### config.mk
export PLATFORM = ihp-sg13g2
export DESIGN_NAME = ram_arbiter
export DESIGN_NICKNAME = d
export VERILOG_FILES = /design/src/rtl/ram_arbiter_pkg.sv /design/src/rtl/ram_arbiter_rr_pick2.sv /design/src/rtl/ram_arbiter.sv
export SDC_FILE = /design/constraint.sdc
export NUM_CORES = 1
export LEC_CHECK = 0
export BUFFER_PORTS_ARGS = -buffer_cell sg13g2_buf_4
export CAP_MARGIN = 20
export CORE_MARGIN = 20
export CORE_UTILIZATION = 40
export DETAILED_ROUTE_END_ITERATION = 7
export PLACE_DENSITY = 0.79
export SLEW_MARGIN = 20
export SYNTH_ARGS = -nofsm -noshare
export SYNTH_HDL_FRONTEND = slang
export SYNTH_SLANG_ARGS = --single-unit
### constraint.sdc
create_clock -name clk -period 1.58 [get_ports clk]
set_input_delay 0.237 -clock clk [delete_from_list [all_inputs] [get_ports clk]]
set_output_delay 0.237 -clock clk [all_outputs]
set_load 0.03 [all_outputs]
### src/rtl/ram_arbiter_pkg.sv
// Shared definitions for the two-port RAM arbiter: default widths, FSM
// encoding and a helper mapping a port index to its lock state.
package ram_arb_pkg;

    localparam int AW_DEFAULT = 7;
    localparam int DW_DEFAULT = 32;
    localparam int CNT_W      = 8;

    typedef enum logic [1:0] {
        ST_IDLE  = 2'd0,
        ST_LOCK0 = 2'd1,
        ST_LOCK1 = 2'd2
    } arb_state_t;

    function automatic arb_state_t lock_state(input logic port);
        return port ? ST_LOCK1 : ST_LOCK0;
    endfunction

endpackage

### src/rtl/ram_arbiter_rr_pick2.sv
// Two-way round-robin pick: a lone valid wins, a tie goes to the port
// selected by rr. Grant is one-hot or zero.
module rr_pick2 (
    input  logic [1:0] valid,
    input  logic       rr,
    output logic [1:0] grant
);

    assign grant[0] = valid[0] & (~valid[1] | ~rr);
    assign grant[1] = valid[1] & (~valid[0] |  rr);

endmodule

### src/rtl/ram_arbiter.sv
// Two-requester arbiter in front of a single-port RAM with combinational
// read data; supports short bus locks bounded by LOCK_MAX cycles.
module ram_arbiter
    import ram_arb_pkg::*;
#(
    parameter int AW       = AW_DEFAULT,
    parameter int DW       = DW_DEFAULT,
    parameter int LOCK_MAX = 8
) (
    input  logic          clk,
    input  logic          rst_n,
    input  logic          req0_valid,
    input  logic          req0_we,
    input  logic          req0_lock,
    input  logic [AW-1:0] req0_addr,
    input  logic [DW-1:0] req0_wdata,
    input  logic          req1_valid,
    input  logic          req1_we,
    input  logic          req1_lock,
    input  logic [AW-1:0] req1_addr,
    input  logic [DW-1:0] req1_wdata,
    output logic          req0_ready,
    output logic          rsp0_valid,
    output logic [DW-1:0] rsp0_rdata,
    output logic          req1_ready,
    output logic          rsp1_valid,
    output logic [DW-1:0] rsp1_rdata,
    output logic [AW-1:0] ram_addr,
    output logic          ram_w,
    output logic          ram_r,
    output logic [DW-1:0] ram_wdata,
    input  logic [DW-1:0] ram_rdata
);

    localparam logic [CNT_W-1:0] LOCK_LAST = CNT_W'(LOCK_MAX - 1);

    logic [1:0]    valid_vec;
    logic [1:0]    we_vec;
    logic [1:0]    lock_vec;
    logic [AW-1:0] addr_vec  [2];
    logic [DW-1:0] wdata_vec [2];

    assign valid_vec    = {req1_valid, req0_valid};
    assign we_vec       = {req1_we, req0_we};
    assign lock_vec     = {req1_lock, req0_lock};
    assign addr_vec[0]  = req0_addr;
    assign addr_vec[1]  = req1_addr;
    assign wdata_vec[0] = req0_wdata;
    assign wdata_vec[1] = req1_wdata;

    arb_state_t       state_reg, state_next;
    logic             rr_reg, rr_next;
    logic [CNT_W-1:0] lock_cnt_reg, lock_cnt_next;

    logic [1:0] pick_grant;
    logic [1:0] ready_vec;
    logic       xfer_port;
    logic       lock_port;

    rr_pick2 u_pick (
        .valid (valid_vec),
        .rr    (rr_reg),
        .grant (pick_grant)
    );

    // State register
    always_ff @(posedge clk or negedge rst_n) begin
        if (!rst_n) begin
            state_reg    <= ST_IDLE;
            rr_reg       <= 1'b0;
            lock_cnt_reg <= '0;
        end else begin
            state_reg    <= state_next;
            rr_reg       <= rr_next;
            lock_cnt_reg <= lock_cnt_next;
        end
    end

    // Next-state logic; a ready implies a transfer since ready needs valid
    assign xfer_port = ready_vec[1];
    assign lock_port = (state_reg == ST_LOCK1);

    always_comb begin
        state_next    = state_reg;
        rr_next       = rr_reg;
        lock_cnt_next = lock_cnt_reg;
        case (state_reg)
            ST_IDLE: begin
                if (|ready_vec) begin
                    if (lock_vec[xfer_port]) begin
                        state_next    = lock_state(xfer_port);
                        lock_cnt_next = '0;
                    end else begin
                        rr_next = ~xfer_port;
                    end
                end
            end
            ST_LOCK0, ST_LOCK1: begin
                lock_cnt_next = lock_cnt_reg + CNT_W'(1);
                // Forced release goes straight to IDLE even if lock is still asserted
                if ((lock_cnt_reg == LOCK_LAST) ||
                    (ready_vec[lock_port] && !lock_vec[lock_port])) begin
                    state_next    = ST_IDLE;
                    rr_next       = ~lock_port;
                    lock_cnt_next = '0;
                end
            end
            default: begin
                state_next    = ST_IDLE;
                lock_cnt_next = '0;
            end
        endcase
    end

    // Output logic: readies and RAM strobes, all held low during reset
    always_comb begin
        ready_vec = 2'b00;
        ram_addr  = '0;
        ram_wdata = '0;
        ram_w     = 1'b0;
        ram_r     = 1'b0;
        if (rst_n) begin
            case (state_reg)
                ST_IDLE:  ready_vec = pick_grant;
                ST_LOCK0: ready_vec = {1'b0, valid_vec[0]};
                ST_LOCK1: ready_vec = {valid_vec[1], 1'b0};
                default:  ready_vec = 2'b00;
            endcase
        end
        if (|ready_vec) begin
            ram_addr  = addr_vec[xfer_port];
            ram_wdata = wdata_vec[xfer_port];
            ram_w     = we_vec[xfer_port];
            ram_r     = ~we_vec[xfer_port];
        end
    end

    assign req0_ready = ready_vec[0];
    assign req1_ready = ready_vec[1];

    logic          rsp_valid_reg [2];
    logic [DW-1:0] rsp_rdata_reg [2];

    generate
        for (genvar gi = 0; gi < 2; gi++) begin : g_rsp
            always_ff @(posedge clk or negedge rst_n) begin
                if (!rst_n) begin
                    rsp_valid_reg[gi] <= 1'b0;
                    rsp_rdata_reg[gi] <= '0;
                end else begin
                    rsp_valid_reg[gi] <= ready_vec[gi] & ~we_vec[gi];
                    if (ready_vec[gi] && !we_vec[gi]) begin
                        rsp_rdata_reg[gi] <= ram_rdata;
                    end
                end
            end
        end
    endgenerate

    assign rsp0_valid = rsp_valid_reg[0];
    assign rsp0_rdata = rsp_rdata_reg[0];
    assign rsp1_valid = rsp_valid_reg[1];
    assign rsp1_rdata = rsp_rdata_reg[1];

endmodule

==> results.sh, run 1 <==
export IMPL_avgSynthCellArea_um2=18.4
export IMPL_finalSetupViolCount=0
export IMPL_pwr_share_seq=0.458
export IMPL_crit_family="buffers and inverters"
export IMPL_syn_nets=508
export IMPL_antenna_found_initial=0
export IMPL_fmax_mhz=650
export IMPL_p_sw_frac=0.301
export IMPL_finalInstanceArea_um2=11500
export IMPL_grt_overflow_total=0
export IMPL_max_cap_violations=0
export IMPL_finalPower_uw=9380
export IMPL_cts_tree="built"
export IMPL_rows=34
export IMPL_initial_utilization=0.418
export IMPL_die_x_um=174
export IMPL_h_tree_depth=4
export IMPL_crit_arrival_ps=1300
export IMPL_io_buffer_count=226
export IMPL_intPower_uw=6550
export IMPL_grt_max_degree=17
export IMPL_drtPass1Iterations=4
export IMPL_max_clock_path_buffers=2
export IMPL_rsz0062_at_grt="yes"
export IMPL_r2r_setup_slack_ps=180
export IMPL_dieHeight_um=174
export IMPL_holdPathStages=2
export IMPL_hold_path_end="rsp1_rdata[15]"
export IMPL_routed_wl_um=21000
export IMPL_coreArea_um2=17100
export IMPL_hold_class="in -> reg"
export IMPL_final_setup_tns_ps=0
export IMPL_stdcell_count=676
export IMPL_regToRegStartpoint="lock_cnt_reg[2]"
export IMPL_antenna_left=0
export IMPL_yosys_warnings=1
export IMPL_maxSlewViolCount=0
export IMPL_synth_distinct_cells=29
export IMPL_die_area_um2=30200
export IMPL_insertion_delay_ps=320
export IMPL_power_density_nw_per_um2=818
export IMPL_tapCellCount=0
export IMPL_slew_headroom=0.870
export IMPL_diodes=0
export IMPL_synth_ff_type="dfrbpq_1"
export IMPL_power_leakage_uw=0.477
export IMPL_track_usage=0.0910
export IMPL_period_share=0.974
export IMPL_status="complete, but fails checks"
export IMPL_dr_wl_metal3_um=10900
export IMPL_crit_path_top_delay_cell="dfrbpq_2"
export IMPL_dp_hpwl_um=17300
export IMPL_hold_viol=0
export IMPL_clkSinkCount=77
export IMPL_timing_critical_path_buf_inv=3
export IMPL_wl_per_cell_um=31.0
export IMPL_area_delta_synth_final_pct=60.0
export IMPL_grt_pass1_wl_um=30600
export IMPL_violations="fanout limit"
export IMPL_clkPwrFrac=0.134
export IMPL_numCtsBuffers=17
export IMPL_ctsHoldBuffers=0
export IMPL_power_switching_uw=2830
export IMPL_reg2reg_to="lock_cnt_reg[3]"
export IMPL_gp_congestion=0.666
export IMPL_post_route_util=0.668
export IMPL_hp_start="ram_rdata[15]"
export IMPL_comb_power_share=0.409
export IMPL_place_area_um2=10700
export IMPL_fin_nets=793
export IMPL_highest_layer="Metal4"
export IMPL_endpoint_kind="primary output"
export IMPL_crit_type="reg -> out"
export IMPL_final_layout_size_suffix_gt1_frac=0.439
export IMPL_vias_per_cell=5.63
export IMPL_drt_initial_drc_count=209
export IMPL_clk_pin_slew_worst_paths_ps=30
export IMPL_skew_ps=3.25
export IMPL_drv_fanout=1
export IMPL_startpoint_type="flip-flop"
export IMPL_grt_pass1_vias=4041
export IMPL_crit_path_start="state_reg[0]"
export IMPL_yosysSeqAreaShare=0.527
export IMPL_slowest_delay_ps=200
export IMPL_worstPathRequired_ps=1340
export IMPL_tightest_slew_ps=326
export IMPL_cts_root_buf="buf_4"
export IMPL_post_route_min_period_ps=1540
export IMPL_crit_chain="nand3b_1 > a21o_2 > inv_4 > buf_8 > mux2_1 > and2_1 > buf_4"
export IMPL_syn_inst=390
export IMPL_vias=3808
export IMPL_dp_cells=647
export IMPL_crit_path_max_fanout=7
export IMPL_metal4WireLength_um=343
export IMPL_drc=0
export IMPL_rr_worst_depth=6
export IMPL_synth_seq_cells=77
export IMPL_vdd_drop_max_uv=7550
export IMPL_ios=227
export IMPL_syn_cell_area_um2=7160
export IMPL_wl_metal2_um=9700
placed cells by master (no fill, tap or decap), types with 8 or more instances in the layout:
| cell | instances |
|---|---|
| nand2_1 | 78 |
| a21oi_1 | 27 |
| nand3_1 | 8 |
| buf_4 | 217 |
| dfrbpq_1 | 74 |
| buf_2 | 12 |
| nand4_1 | 8 |
| inv_1 | 16 |
| o21ai_1 | 17 |
| buf_8 | 39 |
| nor3_1 | 8 |
| mux2_1 | 66 |
| a21oi_2 | 15 |
| buf_1 | 41 |
layer usage:
metal | vias to the layer above | global-route usage
Metal5 | - | 0
Metal4 | 0 | 0
Metal3 | 76 | 0.168
Metal2 | 1747 | 0.199
Metal1 | 1985 | -
worst max-delay path by stage:
stage,cells past startpoint,slack [ps],to
2_1_floorplan,7,210,ram_addr[0]
3_3_place_gp,9,130,ram_wdata[23]
3_5_place_dp,8,70,rsp0_rdata[27]
4_1_cts,8,4,ram_wdata[23]
5_1_grt,8,-40,ram_addr[5]
6_report,7,40,ram_w
worst reg2reg max path, delay by kind of cell (launching register included):
kind	cells	stage delay, ps
AOI/OAI and AO/OA	1	80
DFF	1	230
and+or+nand+nor	4	740
buffers and inverters	1	220
cells in the mapped netlist (4+ instances only):
| master | number | share of area |
|---|---|---|
| a21oi_1 | 42 | 0.053 |
| nand3_1 | 8 | 0.010 |
| nand2_1 | 84 | 0.085 |
| dfrbpq_1 | 77 | 0.53 |
| nor4_1 | 4 | 0.0061 |
| a21o_1 | 4 | 0.0071 |
| nand2b_1 | 4 | 0.0051 |
| nor2_1 | 7 | 0.0071 |
| o21ai_1 | 17 | 0.022 |
| or2_1 | 5 | 0.0063 |
| nor3_1 | 8 | 0.010 |
| mux2_1 | 66 | 0.17 |
| nand4_1 | 8 | 0.012 |
| inv_1 | 13 | 0.0099 |
| buf_2 | 4 | 0.0051 |
| buf_8 | 6 | 0.020 |
| buf_1 | 13 | 0.013 |
repair_timing:
| item | 4_1_cts | 5_1_grt |
|---|---|---|
| endpoints found under the setup margin | 40 | 35 |
| gates resized for setup | 14 | 45 |
| setup buffers | 2 | 7 |
| pin swaps | 1 | 7 |
cell families (layout without fill, tap and decap cells):
group,count (synthesis),after routing,synth area share
and+or+nand+nor,141,141,0.163
DFF,77,77,0.527
muxes,66,66,0.167
AOI/OAI and AO/OA,65,65,0.0859
buffers and inverters,40,326,0.0550
xor gates and xnor gates,1,1,0.00203
power groups by stage:
stage                     clock network, uW  registers (uW)  logic (uW)
after global routing                   1350            4380        4050
after floorplan                           0            4940        1240
after detailed placement                  0            4320        3660
after CTS                              1270            4310        3700
final                                  1250            4290        3830
after global placement                    0            4300        3590
per-stage QoR:
stage	hold slack (ps)	setup WS, ps
floorplan	307	215
global placement	310	125
detailed placement	312	70.4
CTS	86.6	3.80
global route	74.7	-43.1
finish	103	41.6
cell type report:
cell class                      instances  area (um2)
Clock inverter                          3        16.3
Clock buffer                           17         392
Sequential cell                        77        3780
Multi-Input combinational cell        273        3100
Timing Repair Buffer                  292        4080
Inverter                               14        81.6
Fill cell                             783        5690
(Power assumes the default switching activity.)
==> run 2: changes to the inputs <==
==> constraint.sdc (replaced) <==
create_clock -name clk -period 1.75 [get_ports clk]
set_input_delay 0.2625 -clock clk [delete_from_list [all_inputs] [get_ports clk]]
set_output_delay 0.2625 -clock clk [all_outputs]
set_load 0.03 [all_outputs]
==> results.sh, run 2 (synthesis results as in run 1) <==
export IMPL_status="complete, but fails checks"
export IMPL_violations="fanout limit"
export IMPL_place_area_um2=10500
export IMPL_startpoint_type="flip-flop"
export IMPL_fin_ws_ps=95.0
export IMPL_crit_path_start="state_reg[0]"
export IMPL_skew_ps=11.3
export IMPL_die_x_um=174
export IMPL_crit_path_max_fanout=8
export IMPL_io_buffer_count=226
export IMPL_power_leakage_uw=0.490
export IMPL_h_tree_depth=4
export IMPL_post_place_ws_ps=170
export IMPL_endpoint_kind="primary output"
export IMPL_drt_initial_drc_count=181
export IMPL_drtPass1Iterations=4
export IMPL_fmax_mhz=604
export IMPL_crit_arrival_ps=1390
export IMPL_worstPathRequired_ps=1490
export IMPL_fin_nets=776
export IMPL_drv_fanout=1
export IMPL_vias_per_cell=5.64
export IMPL_mostFrequentLayoutCells="buf_4, nand2_1, dfrbpq_1"
export IMPL_tightest_slew_ps=342
export IMPL_hold_class="in -> reg"
export IMPL_final_layout_size_suffix_gt1_frac=0.416
export IMPL_finalInstanceArea_um2=11000
export IMPL_post_route_min_period_ps=1660
export IMPL_wl_per_cell_um=30.9
export IMPL_cts_root_buf="buf_4"
export IMPL_vias=3720
export IMPL_max_cap_violations=0
export IMPL_max_clock_path_buffers=2
export IMPL_grt_overflow_total=0
export IMPL_clkSinkCount=77
export IMPL_gp_congestion=0.656
export IMPL_finalPower_uw=8320
export IMPL_dp_hpwl_um=17100
export IMPL_area_delta_synth_final_pct=53.5
export IMPL_grt_pass1_wl_um=30700
export IMPL_routed_wl_um=20300
export IMPL_hp_start="ram_rdata[30]"
export IMPL_numCtsBuffers=17
export IMPL_diodes=0
export IMPL_dieHeight_um=174
export IMPL_period_share=0.946
export IMPL_cts_tree="built"
export IMPL_regToRegStartpoint="state_reg[1]"
export IMPL_die_area_um2=30200
export IMPL_antenna_found_initial=0
export IMPL_vdd_drop_max_uv=10100
export IMPL_rows=34
export IMPL_ios=227
export IMPL_coreArea_um2=17100
export IMPL_crit_type="reg -> out"
export IMPL_hold_viol=0
export IMPL_tapCellCount=0
export IMPL_maxSlewViolCount=0
export IMPL_initial_utilization=0.418
export IMPL_rsz0062_at_grt="no"
export IMPL_antenna_left=0
export IMPL_insertion_delay_ps=330
export IMPL_slew_headroom=0.864
export IMPL_whs_ps=121
export IMPL_grt_pass1_vias=4061
export IMPL_power_density_nw_per_um2=757
export IMPL_drc=0
export IMPL_final_common_cell="buf_4"
export IMPL_track_usage=0.0913
export IMPL_grt_max_degree=17
export IMPL_final_setup_tns_ps=0
export IMPL_clk_pin_slew_worst_paths_ps=30
export IMPL_finalSetupViolCount=0
[run 2: changes by cell type in the layout (fill, tap and decap cells not counted), sizes merged]
cell,before,now
buf,309,292
[run 2: where the power goes]
| group | internal, uW | total [uW] | switching [uW] |
|---|---|---|---|
| logic | 1590 | 3290 | 1710 |
| clock network | 693 | 1150 | 461 |
| registers | 3520 | 3880 | 355 |
| total | 5800 | 8320 | 2520 |
[run 2: cell type report]
type,instances,area (um2)
multi-input combinational,273,3000
clock buffer,17,392
clock inverter,3,16.3
sequential,77,3780
timing repair buffer,275,3730
inverter,14,81.6
fill,827,6150
[run 2: metrics by stage]
stage	instances	utilization
global route	659	0.641
detailed placement	638	0.613
finish	659	0.641
CTS	658	0.638
global placement	638	0.613
floorplan	390	-
[run 2: what timing repair did]
action	CTS	global route
hold buffers	0	0
setup buffers	0	1
endpoints found under the setup margin	19	36
hold endpoints to repair	0	0
resized for setup	7	15
cloned	0	0
[run 2: worst max-delay path: stages (launching register included)]
cell and delay (ps):
dfrbpq_2 200, nand3b_1 110, a21o_2 190, inv_4 60, buf_2 120, mux2_1 190, nor2_1 70, buf_4 130
[run 2: routing by layer]
metal   GRT usage  vias up  wire length, um
Metal1          -     1941                -
Metal2      0.199     1719             9270
Metal3      0.168       58            10800
Metal4          0        2              260
Metal5          0        -               14
[run 2: final timing paths]
path	end	slack, ps	cells after the start
worst max-delay path	ram_r	90	7
worst min-delay path	rsp1_rdata[30]	120	2
worst max register to register	rsp0_rdata[25]	410	7
worst min register to register	state_reg[1]	310	1
max in group asynchronous	rsp1_rdata[6]	760	5
min in group asynchronous	rsp0_rdata[22]	280	2
==> run 3: changes to the inputs <==
--- a/config.mk
+++ b/config.mk
@@ -10,7 +10,7 @@
 export CORE_MARGIN = 20
 export CORE_UTILIZATION = 40
 export DETAILED_ROUTE_END_ITERATION = 7
-export PLACE_DENSITY = 0.79
+export PLACE_DENSITY = 0.82
 export SLEW_MARGIN = 20
 export SYNTH_ARGS = -nofsm -noshare
 export SYNTH_HDL_FRONTEND = slang
==> constraint.sdc (replaced) <==
create_clock -name clk -period 1.44 [get_ports clk]
set_input_delay 0.216 -clock clk [delete_from_list [all_inputs] [get_ports clk]]
set_output_delay 0.216 -clock clk [all_outputs]
set_load 0.03 [all_outputs]
==> results.sh, run 3 (synthesis results as in run 1) <==
export IMPL_fin_nets=794
export IMPL_drc=0
export IMPL_place_area_um2=10800
export IMPL_wl_per_cell_um=36.3
export IMPL_tightest_slew_ps=362
export IMPL_die_x_um=174
export IMPL_initial_utilization=0.418
export IMPL_fin_ws_ps=-118
export IMPL_post_route_util=0.716
export IMPL_rows=34
export IMPL_numCtsBuffers=17
export IMPL_ios=227
export IMPL_nFillCells=660
export IMPL_grt_pass1_wl_um=33700
export IMPL_power_density_nw_per_um2=877
export IMPL_final_layout_size_suffix_gt1_frac=0.548
export IMPL_slew_headroom=0.856
export IMPL_finalInstanceArea_um2=12300
export IMPL_startpoint_type="flip-flop"
export IMPL_violations="fanout limit, setup timing"
export IMPL_hold_class="in -> reg"
export IMPL_routed_wl_um=24600
export IMPL_rsz0062_at_grt="yes"
export IMPL_grt_overflow_total=0
export IMPL_die_area_um2=30200
export IMPL_antenna_left=0
export IMPL_vias_per_cell=6.16
export IMPL_skew_ps=2.32
export IMPL_dieHeight_um=174
export IMPL_post_route_min_period_ps=1560
export IMPL_hold_viol=0
export IMPL_clk_pin_slew_worst_paths_ps=30
export IMPL_cts_root_buf="buf_4"
export IMPL_status="complete, but fails checks"
export IMPL_cts_tree="built"
export IMPL_area_delta_synth_final_pct=71.5
export IMPL_grt_max_degree=17
export IMPL_power_leakage_uw=0.462
export IMPL_period_share=1.08
export IMPL_worstPathRequired_ps=1220
export IMPL_antenna_found_initial=0
export IMPL_crit_path_max_fanout=7
export IMPL_insertion_delay_ps=330
export IMPL_fmax_mhz=642
export IMPL_finalSetupViolCount=40
export IMPL_max_cap_violations=0
export IMPL_rr_worst_depth=8
export IMPL_mostFrequentLayoutCells="buf_4, dfrbpq_1, mux2_1, buf_8, nand2_2"
export IMPL_clkSinkCount=77
export IMPL_dp_hpwl_um=17700
export IMPL_drv_fanout=1
export IMPL_holdPathStages=2
export IMPL_drt_initial_drc_count=265
export IMPL_tapCellCount=0
export IMPL_crit_arrival_ps=1340
export IMPL_io_buffer_count=226
export IMPL_gp_congestion=0.672
export IMPL_maxSlewViolCount=0
export IMPL_final_common_cell="buf_4"
export IMPL_endpoint_kind="primary output"
export IMPL_grt_pass1_vias=4220
export IMPL_finalPower_uw=10800
export IMPL_vdd_drop_max_uv=13700
export IMPL_diodes=0
export IMPL_track_usage=0.101
export IMPL_coreArea_um2=17100
export IMPL_final_setup_tns_ps=-2610
export IMPL_vias=4172
export IMPL_crit_type="reg -> out"
export IMPL_h_tree_depth=4
export IMPL_drtPass1Iterations=5
export IMPL_max_clock_path_buffers=2
export IMPL_whs_ps=83.0
## run 3: timing repair
item / in CTS / in global routing
cloned: 0 / 0
setup endpoints to repair: 41 / 49
setup buffers: 8 / 6
pin swaps: 23 / 36
resized for setup: 114 / 40
hold buffers: 0 / 0
## run 3: final cells by class
cell class | instances | area, um2 | area share
clock buffer | 17 | 392 | 0.0319
clock inverter | 3 | 16.3 | 0.00133
inverter | 14 | 83.5 | 0.00679
multi-input combinational | 273 | 3370 | 0.274
sequential | 77 | 3780 | 0.307
timing repair buffer | 293 | 4650 | 0.378
## run 3: critical path: stages, from the launching register on
cell	delay, ps
dfrbpq_1	180
nand3b_1	120
a21o_2	190
inv_4	60
buf_8	90
mux2_1	190
and2_1	100
buf_4	90
## run 3: power breakdown
group	switching, uW	internal, uW
combinational	2340	2340
clock	536	841
sequential	427	4280
total	3310	7460
## run 3: final timing paths
| path | start | to | slack [ps] |
|---|---|---|---|
| hold / removal | ram_rdata[4] | rsp0_rdata[4] | 80 |
| setup reg to reg | state_reg[0] | rsp0_rdata[29] | 80 |
| min in group asynchronous | rst_n | rsp0_rdata[23] | 420 |
| setup / recovery | state_reg[0] | ram_w | -120 |
| max in group asynchronous | rst_n | rsp0_rdata[10] | 410 |
| hold reg to reg | rsp1_rdata[12] | rsp1_rdata[12] | 320 |
## run 3: metal layers
layer / GRT usage / share of wire / vias up / routed length, um
Metal5: 0 / 0.0024 / - / 60
Metal4: 0 / 0.037 / 6 / 905
Metal3: 0.176 / 0.48 / 200 / 11800
Metal2: 0.235 / 0.48 / 1982 / 11700
Metal1: - / - / 1984 / -
## run 3: stage by stage
step                cells  setup WS [ps]
finish                677           -118
global route          677           -193
CTS                   672          -88.7
detailed placement    644           4.60
global placement      644           36.7
floorplan             390            105
